--- src/rtl/rom_fetch_responder.sv ---
// rtl/rom_fetch_responder.sv - ROM-side byte fetch responder for the instruction cache refill port.
// Optional sticky fetch timeout is built when ROM_TIMEOUT_EN is defined.

module rom_fetch_responder #(
   parameter int WAIT_LO = 3,
   parameter int WAIT_HI = 5,
   parameter int TIMEOUT = 255
) (
   input  logic        i_clk,
   input  logic        i_rst_n,
   input  logic        i_fetch_req,
   input  logic [15:0] i_pc,
   input  logic [7:0]  i_pbr,
   input  logic        i_ron,
   input  logic        i_clsr,
   input  logic [7:0]  i_rom_data,
   output logic [23:0] o_rom_addr,
   output logic        o_rom_rd_n,
   output logic        o_romrdy,
   output logic [7:0]  o_instr_data,
   output logic        o_busy,
   output logic        o_rom_timeout
);

   typedef enum logic [2:0] {S_IDLE, S_SETUP, S_WAIT, S_DONE, S_GAP} state_t;

   localparam logic [3:0] LP_WAIT_LO = 4'(WAIT_LO);
   localparam logic [3:0] LP_WAIT_HI = 4'(WAIT_HI);

   // Out-of-range parameters leave a marker scope in the elaborated hierarchy.
   if (WAIT_LO < 1 || WAIT_LO > 15 || WAIT_HI < 1 || WAIT_HI > 15 ||
       TIMEOUT < 1 || TIMEOUT > 65535) begin : g_param_range_violation
   end

   state_t      r_state, w_state_nx;
   logic [3:0]  r_cnt, w_cnt_nx;
   logic [23:0] r_addr, w_addr_nx;
   logic        r_rd_n, w_rd_n_nx;
   logic [7:0]  r_data, w_data_nx;
   logic        r_rdy, w_rdy_nx;
   logic [23:0] w_cur_addr;
   logic        w_start;

   assign w_cur_addr = {i_pbr, i_pc};
   assign w_start    = i_fetch_req & i_ron;

   always_ff @(posedge i_clk or negedge i_rst_n) begin
      if (!i_rst_n) begin
         r_state <= S_IDLE;
         r_cnt   <= 4'd0;
         r_addr  <= 24'd0;
         r_rd_n  <= 1'b1;
         r_data  <= 8'd0;
         r_rdy   <= 1'b0;
      end else begin
         r_state <= w_state_nx;
         r_cnt   <= w_cnt_nx;
         r_addr  <= w_addr_nx;
         r_rd_n  <= w_rd_n_nx;
         r_data  <= w_data_nx;
         r_rdy   <= w_rdy_nx;
      end
   end

   always_comb begin
      w_state_nx = r_state;
      w_cnt_nx   = r_cnt;
      w_addr_nx  = r_addr;
      w_rd_n_nx  = r_rd_n;
      w_data_nx  = r_data;
      w_rdy_nx   = 1'b0;
      case (r_state)
         // GAP's closing edge doubles as the re-sample point, giving N+3 pulse spacing.
         S_IDLE, S_GAP: begin
            if (w_start) begin
               w_addr_nx  = w_cur_addr;
               w_rd_n_nx  = 1'b0;
               w_cnt_nx   = i_clsr ? LP_WAIT_HI : LP_WAIT_LO;
               w_state_nx = S_SETUP;
            end else begin
               w_state_nx = S_IDLE;
            end
         end
         S_SETUP: begin
            if (!i_ron) begin
               w_rd_n_nx  = 1'b1;
               w_state_nx = S_IDLE;
            end else begin
               w_state_nx = S_WAIT;
            end
         end
         S_WAIT: begin
            if (!i_ron) begin
               w_rd_n_nx  = 1'b1;
               w_state_nx = S_IDLE;
            end else if (r_cnt <= 4'd1) begin
               w_rd_n_nx = 1'b1;
               // A branch during the access makes this byte stale: drop it and refetch.
               if (w_cur_addr == r_addr) begin
                  w_data_nx  = i_rom_data;
                  w_rdy_nx   = 1'b1;
                  w_state_nx = S_DONE;
               end else begin
                  w_state_nx = S_GAP;
               end
            end else begin
               w_cnt_nx = r_cnt - 4'd1;
            end
         end
         S_DONE:  w_state_nx = S_GAP;
         default: w_state_nx = S_IDLE;
      endcase
   end

   assign o_rom_addr   = r_addr;
   assign o_rom_rd_n   = r_rd_n;
   assign o_romrdy     = r_rdy;
   assign o_instr_data = r_data;
   assign o_busy       = (r_state != S_IDLE);

`ifdef ROM_TIMEOUT_EN
   localparam logic [16:0] LP_TIMEOUT = 17'(TIMEOUT);

   logic [15:0] r_to_cnt;
   logic        r_timeout;

   always_ff @(posedge i_clk or negedge i_rst_n) begin
      if (!i_rst_n) begin
         r_to_cnt  <= 16'd0;
         r_timeout <= 1'b0;
      end else begin
         if (r_state == S_IDLE && i_fetch_req && !i_ron) begin
            if (r_to_cnt != 16'hFFFF) begin
               r_to_cnt <= r_to_cnt + 16'd1;
            end
            if (({1'b0, r_to_cnt} + 17'd1) >= LP_TIMEOUT) begin
               r_timeout <= 1'b1;
            end
         end else begin
            r_to_cnt <= 16'd0;
         end
         if (r_state == S_DONE) begin
            r_timeout <= 1'b0;
         end
      end
   end

   assign o_rom_timeout = r_timeout;
`else
   assign o_rom_timeout = 1'b0;
`endif

endmodule

--- config.mk ---
export PLATFORM = asap7
export DESIGN_NAME = rom_fetch_responder
export DESIGN_NICKNAME = d
export VERILOG_FILES = /design/src/rtl/rom_fetch_responder.sv
export SDC_FILE = /design/constraint.sdc
export NUM_CORES = 1
export LEC_CHECK = 0
export ABC_AREA = 0
export BUFFER_PORTS_ARGS = -buffer_cell BUFx2_ASAP7_75t_R
export CORE_MARGIN = 2.5
export CORE_UTILIZATION = 26
export CORNER = TC
export CTS_CLUSTER_DIAMETER = 15
export DETAILED_ROUTE_END_ITERATION = 10
export PLACE_DENSITY = 0.52
export SLEW_MARGIN = 20
export SYNTH_ARGS = -nofsm -noshare
export SYNTH_HDL_FRONTEND = slang
export SYNTH_SLANG_ARGS = --single-unit
--- constraint.sdc ---
# times in ps, capacitances in fF
create_clock -name i_clk -period 250 [get_ports i_clk]
set_clock_uncertainty 10 [all_clocks]
set_input_delay 12.5 -clock i_clk [delete_from_list [all_inputs] [get_ports i_clk]]
set_output_delay 12.5 -clock i_clk [all_outputs]
set_load 2 [all_outputs]
==> results of run 1 <==
[where the power goes]
group | switching (W) | internal [W] | total, W
sequential | 0.0000292 | 0.000193 | 0.000222
combinational | 0.000132 | 0.000170 | 0.000301
clock | 0.0000668 | 0.0000532 | 0.000120
total | 0.000228 | 0.000416 | 0.000644
[critical path, delay by kind of cell, from the launching register on]
| family | cells | cell delay [ps] |
|---|---|---|
| compound gates | 1 | 33 |
| xor+xnor | 1 | 27 |
| flops | 1 | 70 |
| simple gates | 3 | 137 |
[sequential cells by signal, summed over array words and instances (netlist names)]
| name | cells |
|---|---|
| o_rom_rd_n | 1 |
| r_state | 3 |
| o_rom_addr | 24 |
| o_instr_data | 8 |
| o_romrdy | 1 |
| r_cnt | 4 |
[per-stage QoR]
| step | utilization (%) | hold WS [ps] | setup slack (ps) | TNS (ps) | area, um^2 |
|---|---|---|---|---|---|
| 4_1_cts | 41.99 | 0.2595 | -28.00 | -262.8 | 52.46 |
| 5_1_grt | 42.35 | 0.002630 | -33.85 | -341.5 | 52.91 |
| 3_3_place_gp | 36.78 | 29.66 | -30.50 | -378.2 | 45.96 |
| 6_report | 42.35 | 0.6190 | -29.49 | -275.8 | 52.91 |
| 2_1_floorplan | - | -24.17 | -19.51 | -163.7 | 35.39 |
| 3_5_place_dp | 36.78 | 29.95 | -33.27 | -380.9 | 45.96 |
[path summary, 6_finish.rpt]
| path | startpoint | to | cells after the start |
|---|---|---|---|
| min in group i_clk | i_pc[6] | o_rom_addr[6] | 4 |
| max in group asynchronous | i_rst_n | r_cnt[1] | 5 |
| worst max register to register | o_rom_addr[16] | o_instr_data[1] | 5 |
| worst max-delay path | o_rom_addr[16] | o_instr_data[1] | 5 |
| worst min-delay path | i_rst_n | o_rom_addr[7] | 5 |
| worst min register to register | o_rom_rd_n | o_rom_rd_n | 1 |
[cell type report]
class                   instances  area [um^2]  share of cell area, %
flip-flops and latches         41        15.54                  29.37
clock inverters                 2       0.1604                 0.3031
tie cells                      42        1.837                  3.472
clock buffers                   6       0.6853                  1.295
well taps                      82        2.391                  4.519
multi-input cells             138        15.40                  29.10
repair buffers                193        15.10                  28.55
inverters                      41        1.793                  3.389
[cells by family (layout without fill, tap and decap cells)]
kind of cell | Yosys count | in the layout | synth area share (%)
XOR/XNOR | 25 | 25 | 12.67
flip-flops | 41 | 41 | 46.43
AND/OR/NAND/NOR | 69 | 69 | 19.56
buffers and inverters | 52 | 242 | 7.796
AO/OA/AOI/OAI | 44 | 44 | 13.28
other | 2 | 42 | 0.2613
[cells in the final DEF (no fill, tap or decap)]
cell	instances
NAND3x1	1
AND3x4	1
XNOR2x2	1
BUFx6f	4
NAND2x1	5
TIELOx1	1
BUFx12f	1
AND4x1	4
OA21x2	5
AND4x2	2
AND5x1	9
OR2x2	4
AND2x2	3
BUFx2	150
INVx3	1
BUFx3	38
AO21x1	25
XOR2x2	8
XNOR2x1	16
OR4x1	4
OR5x2	1
AND3x1	4
AO21x2	8
INVx1	41
BUFx8	1
AOI211x1	2
OR3x1	5
BUFx4	5
AOI22x1	1
NOR2x1	26
TIEHIx1	41
DFFASRHQNx1	41
INVx4	1
OAI22x1	3
[per-layer routing]
metal | vias up | track usage (%) | share of wire [%]
M7 | - | 0 | 0
M6 | 0 | 0 | 0
M5 | 0 | 1.283 | 5.4
M4 | 40 | 2.985 | 14
M3 | 148 | 8.088 | 45
M2 | 1534 | 7.990 | 35
M1 | 1151 | - | -
[what timing repair did]
item                       in CTS  in global routing
hold endpoints to repair       65                  3
setup buffers                   1                  2
hold buffers                   76                  3
cloned                          0                  0
pin swaps                       3                  5
setup endpoints to repair      29                 28
resized for setup               2                  1
==> impl_results.md, run 1 <==
* Clock sinks at 41
* Area leader, netlist: DFFASRHQNx1
* Final wirelength at between 900 and 1000 um
* PortBufs at 71
* Area growth syn-to-layout at 58.06%
* Register area share after synthesis at a little under half
* Drt via density at 5.272
* Synth Cell Area at about 33 um^2
* MaxCap Viol Count at 0
* TritonRoute pass-1 iters at 2
* Pwr/cell area at 12,160 mW/mm^2
* GRT Overall Usage at 4.145%
* Worst skew pair latency at 57 ps
* Slowest cell delay on critical path at 70 ps
* Crit Path Category: reg -> reg
* Failing checks: negative setup slack
* Critical path arrival at 324 ps
* Final number of hold-violating endpoints at 0
* DRT M2 WL at 321 um
* Critical Path End Type: register
* FMAX at around 3600 MHz
* Tcrit/Tclk final at 111.8%
* CTS Buffer Depth at 2
* Final net count at around 500
* Routed length per instance at 1.666 um
* Ant diodes at 0
* Post-Place Cells at 455
* Cells after synthesis at 233
* M4 routed WL at 127 um
* Die W at 16.35 um
* Clock Pin Slew Worst Setup and Hold Paths at 25 ps
* Vias in the first global route at 2,890
* Min-delay worst type: in -> async
* WP data required at 295 ps
* Status: complete, but fails checks
* Detail Placement HPWL at approximately 700 um
* Post-route minimum period at between 200 and 300 ps
* Yosys cell types at 26
* Final setup margin at -29.49 ps
* Fillcell total at 661
* Synth warn at 1
* M3 wire length at approximately 400 um
* Core box area at 124.9 um^2
* H-tree depth at 2
* Count of pins over their slew limit at 0
* Main synth FF type: DFFASRHQNx1
* Layout Cells excl Fill at 545
* Synth top cells by count: 41 x DFFASRHQNx1, 41 x INVx1, 26 x NOR2x1
* Seq cells post-synth at 41
* CP Max Fanout at 8
* Iteration-0 DRC Markers at 51
* Peak VDD IR at about 3300 uV
* Grt ovf at 0
* Final Power at ~0.00064 W
* Share of the synthesized area in the top cell type at 46.43%
* First-pass GRT wire length at 1439 um
* Initial Util at 26.79%
* Total number of vias at ~2,900
* CP cell instances: XNOR2x1 > OR4x1 > OR2x2 > OR5x2 > AO21x2
* Final setup viols at 12
* Largest net degree at the start of global routing at 32
* CTS tree: built
* Startpoint Class: register
* DRC at 0
* Antenna Nets Post-Route at 0
* RSZ-0062 raised after global routing: yes
* Die Ht at 16.35 um
* Reg2reg setup slack at -29 ps
* Slew HR at 63.25%
* CTS Buf Count at 5
* Leakage power at slightly below 40 nW
* Async set or reset register ratio after synthesis at 100.0%
* Area contributors post-synth: DFFASRHQNx1 46%, XNOR2x1 8.4%, NOR2x1 6.8%
* Worst path slowest cell: DFFASRHQNx1
* # IOs at 73
* RePlAce Congestion at 0.4988
* Core Rows at just over 40
* Die Area at between 200 and 300 um^2
* Share of cells above drive strength 1 at 50.54%
* Slew @ Worst Pin at about 120 ps
* Root Driver: BUFx4
* Post-Syn Area per Cell at around 0.14 um^2
Note: power is estimated with default switching activity, not from simulation.
==> run 2: changes to the inputs <==
Settings changed: CTS_CLUSTER_SIZE set to 40, HOLD_SLACK_MARGIN set to 6.0.
==> run 2 against run 1 <==
Compared with the run above:
- the flow still finishes with violations (negative setup slack)
- routed wire length increased by 2.1%
- die area unchanged
- maximum frequency hardly changed
- critical endpoint unchanged
- largest power group unchanged
==> impl_results.md, run 2 (same netlist as run 1, synthesis figures left out) <==
* Crit Path Category: reg -> reg
* Share of cells above drive strength 1 at 52.69% (+2.1 points)
* RePlAce Congestion at 0.4988 (unchanged)
* Final Util at 43.58% (+1.2 points)
* First-pass GRT wire length at 1479 um (+2.8%)
* Core box area at 124.9 um^2 (unchanged)
* FMAX at 3577 MHz (about the same)
* WP data required at 295 ps (about the same)
* Final setup margin at -29.60 ps (-0.1133 ps)
* Slew @ Worst Pin at 124.6 ps (+6.985 ps)
* Area growth syn-to-layout at 62.63%
* Pwr/cell area at 11,950 mW/mm^2 (-1.8%)
* Total number of vias at 2,961 (+3.1%)
* Storage cell area at 15.54 um^2 (unchanged)
* Worst R2R Path Depth at 5 (unchanged)
* Max reg flops at 24 (unchanged)
* Min-delay worst type: in -> reg
* Hold Startpoint: i_ron
* M3 wire length at 426 um (+4.2%)
* Status: complete, but fails checks
* Final wirelength at 927 um (+2.1%)
* Iteration-0 DRC Markers at 58 (+14%)
* Core Rows at 41 (unchanged)
* Failing checks: negative setup slack
* Sequential share of power at 34.2% (-0.3 points)
* Final number of hold-violating endpoints at 0 (unchanged)
* GRT Overall Usage at 4.235% (+0.090 points)
* Gate power share at 47.3% (+0.5 points)
* CTS tree: built
* Die Ht at 16.35 um (unchanged)
* CTS Buffer Depth at 2 (unchanged)
* Multi-input gate area at 15.40 um^2 (unchanged)
* Tcrit/Tclk final at 111.8% (about the same)
* CTS Buf Count at 5 (unchanged)
* Post-route minimum period at 279.6 ps (+0.1133 ps)
* Clock sinks at 41 (unchanged)
* GR Util M3 at 8.481% (+0.39 points)
* TritonRoute pass-1 iters at 3 (+1)
* Largest net degree at the start of global routing at 32 (unchanged)
* # IOs at 73 (unchanged)
* Clk pwr share at 18.5% (about the same)
* PortBufs at 71 (unchanged)
* R2r endpoint: o_instr_data[1]
* Worst hold path depth at 5
* Die Area at 267.2 um^2 (unchanged)
* DRC at 0 (unchanged)
* M4 routed WL at 118 um (-7.1%)
* Slew HR at 61.07% (-2.2 points)
* Peak VDD IR at 3346 uV (+1.1%)
* Clock Pin Slew Worst Setup and Hold Paths at 25 ps (about the same)
* Leakage power at 40.84 nW (+3.6%)
* Critical Path End Type: register
* Final net count at 520 (+4.2%)
* Initial Util at 26.79% (unchanged)
* Sw Share at 35.39% (about the same)
* Ant diodes at 0 (unchanged)
* Root Driver: BUFx4
* Die W at 16.35 um (unchanged)
* Vias in the first global route at 3,029 (+4.8%)
* Routed length per instance at 1.638 um (-1.7%)
* MaxCap Viol Count at 0 (unchanged)
* M2 Usage GRT at 8.108% (+0.12 points)
* Hold Path Sink: o_rom_rd_n
* Reg2reg setup slack at -30 ps (about the same)
* M4 Use GR at 2.882% (-0.10 points)
* Fillcell total at 664 (+0.45%)
* Final Power at 0.0006504 W (+1.1%)
* GRT busiest layer: M3
* DRT M2 WL at 332 um (+3.4%)
* Final setup viols at 12 (unchanged)
* H-tree depth at 2 (unchanged)
* Commonest non-fill, non-tap cell in the layout: BUFx2
* Detail Placement HPWL at 683.6 um (unchanged)
* CP Max Fanout at 8 (unchanged)
* Count of pins over their slew limit at 0 (unchanged)
* Worst flop-to-flop path startpoint: o_rom_addr[16]
* Switching pwr at 0.0002302 W (+1.1%)
* Grt ovf at 0 (unchanged)
* P_int at 0.0004202 W (+1.0%)
* Drt via density at 5.231 (-0.76%)
* Antenna Nets Post-Route at 0 (unchanged)
* Critical path arrival at 324 ps (about the same)
* RSZ-0062 raised after global routing: yes
* Startpoint Class: register
* Worst skew pair latency at 57 ps (about the same)
* Commonest non-fill, non-tap cells in the layout: 171 x BUFx2, 41 x INVx1, 41 x DFFASRHQNx1, 41 x TIEHIx1, 38 x BUFx3
## run 2: changes by cell type in the layout (fill, tap and decap cells not counted), sizes merged
cell  delta
BUF     +21
## run 2: metrics by stage
step / setup WS [ps] / area [um^2] / hold slack [ps] / std cells / setup TNS (ps)
2_1_floorplan: -19.51 / 35.39 / -24.17 / 273 / -163.7
3_3_place_gp: -30.50 / 45.96 / 29.66 / 455 / -378.2
3_5_place_dp: -33.27 / 45.96 / 29.95 / 455 / -380.9
4_1_cts: -28.00 / 54.14 / 6.159 / 563 / -262.8
5_1_grt: -33.85 / 54.44 / 12.54 / 566 / -341.9
6_report: -29.60 / 54.44 / 13.02 / 566 / -277.1
## run 2: worst max-delay path: stages, from the launching register on
cell,delay [ps]
DFFASRHQNx1,70
XNOR2x1,27
OR4x1,45
OR2x2,27
OR5x2,65
AO21x2,33
## run 2: worst max-delay path by stage
| stage | start | end | slack, ps | cells after the start |
|---|---|---|---|---|
| 3_3_place_gp | o_rom_addr[14] | o_instr_data[6] | -30 | 5 |
| 2_1_floorplan | o_rom_addr[4] | o_instr_data[0] | -20 | 6 |
| 6_report | o_rom_addr[16] | o_instr_data[1] | -30 | 5 |
| 4_1_cts | o_rom_addr[22] | o_instr_data[4] | -28 | 5 |
| 3_5_place_dp | o_rom_addr[14] | o_instr_data[4] | -33 | 5 |
| 5_1_grt | o_rom_addr[16] | o_instr_data[3] | -34 | 5 |
## run 2: final cells by class
| type | count | area share [%] |
|---|---|---|
| clock buffer | 6 | 1.259 |
| clock inverter | 2 | 0.2946 |
| inverter | 41 | 3.294 |
| multi-input combinational | 138 | 28.28 |
| sequential | 41 | 28.55 |
| tap | 82 | 4.392 |
| tie | 42 | 3.374 |
| timing repair buffer | 214 | 30.56 |
## run 2: power groups by stage
stage / logic (W) / clock network, W / registers [W]
2_1_floorplan: 0.000149 / 0 / 0.000238
3_3_place_gp: 0.000279 / 0 / 0.000226
3_5_place_dp: 0.000279 / 0 / 0.000228
4_1_cts: 0.000309 / 0.000123 / 0.000223
5_1_grt: 0.000326 / 0.000128 / 0.000225
6_report: 0.000308 / 0.000120 / 0.000222
## run 2: per-layer routing
metal  share of wire, %  vias up
M1                    -     1192
M2                   36     1564
M3                   46      163
M4                   13       42
M5                  5.4        0
M6                    0        0
M7                    0        -
## run 2: repair_timing
| action | CTS | global route |
|---|---|---|
| hold endpoints to repair | 66 | 1 |
| setup endpoints to repair | 29 | 28 |
| pin swaps | 3 | 5 |
| hold buffers | 99 | 1 |
| resized for setup | 2 | 1 |
| setup buffers | 1 | 2 |
==> run 3: changes to the inputs <==
Settings changed: CELL_PAD_IN_SITES_DETAIL_PLACEMENT set to 0, CELL_PAD_IN_SITES_GLOBAL_PLACEMENT set to 1, PLACE_DENSITY 0.52 to 0.61.
==> run 3 against run 2 <==
Compared with the run above:
- the flow still finishes with violations (negative setup slack)
- non-clock buffer count fell by 2
- critical path depth did not move
- combinational power barely moved
- sequential power barely moved
- register-to-register slack barely moved
- die area did not move
- flip-flop and latch count did not move
- total power rose by 2.9%
- via count rose by 0.10%
- clock power rose by 18%
- core utilization rose by 0.15 points
- critical path type unchanged
- critical endpoint is now o_instr_data[2]
- largest cell class unchanged
==> impl_results.md, run 3 (same netlist as run 1, synthesis figures left out) <==
* Core box area at 124.9 um^2 (unchanged)
* Antenna Nets Post-Route at 0 (unchanged)
* Commonest non-fill, non-tap cell in the layout: BUFx2
* Status: complete, but fails checks
* Die Area at 267.2 um^2 (unchanged)
* Startpoint Class: register
* CTS tree: built
* CP Max Fanout at 8 (unchanged)
* Clock sinks at 41 (unchanged)
* Grt ovf at 0 (unchanged)
* FMAX at 3588 MHz (+0.32%)
* Share of cells above drive strength 1 at 53.11% (+0.43 points)
* Leakage power at 40.97 nW (+0.32%)
* Pwr/cell area at 12,250 mW/mm^2 (+2.6%)
* Ant diodes at 0 (unchanged)
* PortBufs at 71 (unchanged)
* Max reg flops at 24 (unchanged)
* Post-Place Cells at 454 (-0.22%)
* P_int at 0.0004383 W (+4.3%)
* Vias in the first global route at 2,995 (-1.1%)
* MaxCap Viol Count at 0 (unchanged)
* Layout Cells excl Fill at 564 (-0.35%)
* Final setup margin at -28.71 ps (+0.8858 ps)
* Slew @ Worst Pin at 124.5 ps (-0.05640 ps)
* DRT M2 WL at 327 um (-1.5%)
* DRC at 0 (unchanged)
* CTS Buffer Depth at 2 (unchanged)
* TritonRoute pass-1 iters at 4 (+1)
* Gate power share at 45.8% (-1.5 points)
* Final net count at 518 (-0.38%)
* Count of pins over their slew limit at 0 (unchanged)
* Crit Path Category: reg -> reg
* Area growth syn-to-layout at 63.20%
* Detail Placement HPWL at 686.1 um (+0.37%)
* Tcrit/Tclk final at 111.5% (-0.35 points)
* Worst hold path depth at 5 (unchanged)
* Hold Startpoint: i_ron
* Initial Util at 26.79% (unchanged)
* Drt via density at 5.255 (+0.46%)
* GRT Overall Usage at 4.169% (-0.066 points)
* Clock Pin Slew Worst Setup and Hold Paths at 28 ps (+3 ps)
* Design Area, Final at 54.63 um^2 (+0.35%)
* Critical Path End Type: register
* Worst R2R Path Depth at 5 (unchanged)
* H-tree depth at 2 (unchanged)
* Sw Share at 34.52% (-0.87 points)
* Iteration-0 DRC Markers at 105 (+81%)
* Worst skew pair latency at 58 ps (about the same)
* First-pass GRT wire length at 1444 um (-2.4%)
* Sequential share of power at 33.2% (-1.0 points)
* Root Driver: BUFx4
* Final wirelength at 917 um (-1.1%)
* Setup_tns at -243.8 ps (+33.26 ps)
* Final number of hold-violating endpoints at 0 (unchanged)
* # IOs at 73 (unchanged)
* Clk pwr share at 21.0% (+2.5 points)
* Worst flop-to-flop path startpoint: o_rom_addr[14]
* Final setup viols at 10 (-2)
* Hold Worst Slack at 7.580 ps (-5.437 ps)
* M3 wire length at 424 um (-0.47%)
* R2r endpoint: o_instr_data[2]
* Post-route minimum period at 278.7 ps (-0.8858 ps)
* Switching pwr at 0.0002311 W (+0.38%)
* Routed length per instance at 1.626 um (-0.73%)
* Critical path arrival at 324 ps (about the same)
* CTS Buf Count at 5 (unchanged)
* Failing checks: negative setup slack
* Core Rows at 41 (unchanged)
* RSZ-0062 raised after global routing: yes
* Largest net degree at the start of global routing at 34 (+6.3%)
* M4 routed WL at 118 um (unchanged)
* Commonest non-fill, non-tap cells in the layout: 169 x BUFx2, 41 x INVx1, 41 x DFFASRHQNx1, 41 x TIEHIx1, 38 x BUFx3
* RePlAce Congestion at 0.5351 (+7.3%)
* WP data required at 295 ps (about the same)
* Die W at 16.35 um (unchanged)
* Die Ht at 16.35 um (unchanged)
* Min-delay worst type: in -> reg
* Slew HR at 61.09% (about the same)
* Total number of vias at 2,964 (+0.10%)
* Hold Path Sink: o_rom_rd_n
* DP Area at 45.69 um^2 (-0.57%)
* Peak VDD IR at 4644 uV (+39%)
* Reg2reg setup slack at -29 ps (about the same)
-- run 3: what timing repair did --
item	4_1_cts	5_1_grt
setup endpoints to repair	11	32
hold buffers	100	0
resized for setup	4	8
gates cloned	0	1
pin swaps	4	13
endpoints found under the hold margin	64	0
setup buffers	1	1
-- run 3: final cells by class --
type	instances	area [um^2]
tie	42	1.837
tap	82	2.391
timing repair buffer	212	16.40
fill	662	70.30
inverter	41	1.793
sequential	41	15.54
clock buffer	7	0.9185
multi-input combinational	138	15.66
clock inverter	1	0.08748
-- run 3: power groups by stage --
stage / Combinational, W / Sequential [W] / Clock, W
after floorplan: 0.000149 / 0.000238 / 0
after global placement: 0.000276 / 0.000227 / 0
after detailed placement: 0.000276 / 0.000227 / 0
after CTS: 0.000307 / 0.000223 / 0.000143
after global routing: 0.000325 / 0.000225 / 0.000148
final: 0.000306 / 0.000222 / 0.000141
-- run 3: how the worst max path moves through the flow --
| stage | start | to | slack [ps] | cells past startpoint |
|---|---|---|---|---|
| 2_1_floorplan | o_rom_addr[4] | o_instr_data[0] | -20 | 6 |
| 3_3_place_gp | o_rom_addr[14] | o_instr_data[3] | -31 | 5 |
| 3_5_place_dp | o_rom_addr[14] | o_instr_data[0] | -32 | 5 |
| 4_1_cts | o_rom_addr[12] | o_instr_data[0] | -30 | 5 |
| 5_1_grt | o_rom_addr[14] | o_instr_data[2] | -34 | 5 |
| 6_report | o_rom_addr[14] | o_instr_data[2] | -29 | 5 |
-- run 3: layer usage --
metal  GRT usage [%]  vias to the layer above  share of wire (%)
M4             2.809                       39                 13
M5             1.299                        0                5.0
M6                 0                        0                  0
M3             8.256                      158                 46
M1                 -                     1193                  -
M7                 0                        -                  0
M2             8.058                     1574                 36
-- run 3: critical path: stages (launching register included) --
cell	delay [ps]
DFFASRHQNx1	71
XNOR2x1	27
OR4x1	44
OR2x2	26
OR5x2	64
AO21x2	33
-- run 3: stage by stage --
stage,power [W],setup slack [ps],util (%)
after detailed placement,0.0005028,-32.10,36.57
after global placement,0.0005028,-30.67,36.57
after floorplan,0.0003868,-19.51,-
final,0.0006694,-28.71,43.73
after CTS,0.0006733,-29.79,43.34
after global routing,0.0006984,-33.85,43.73
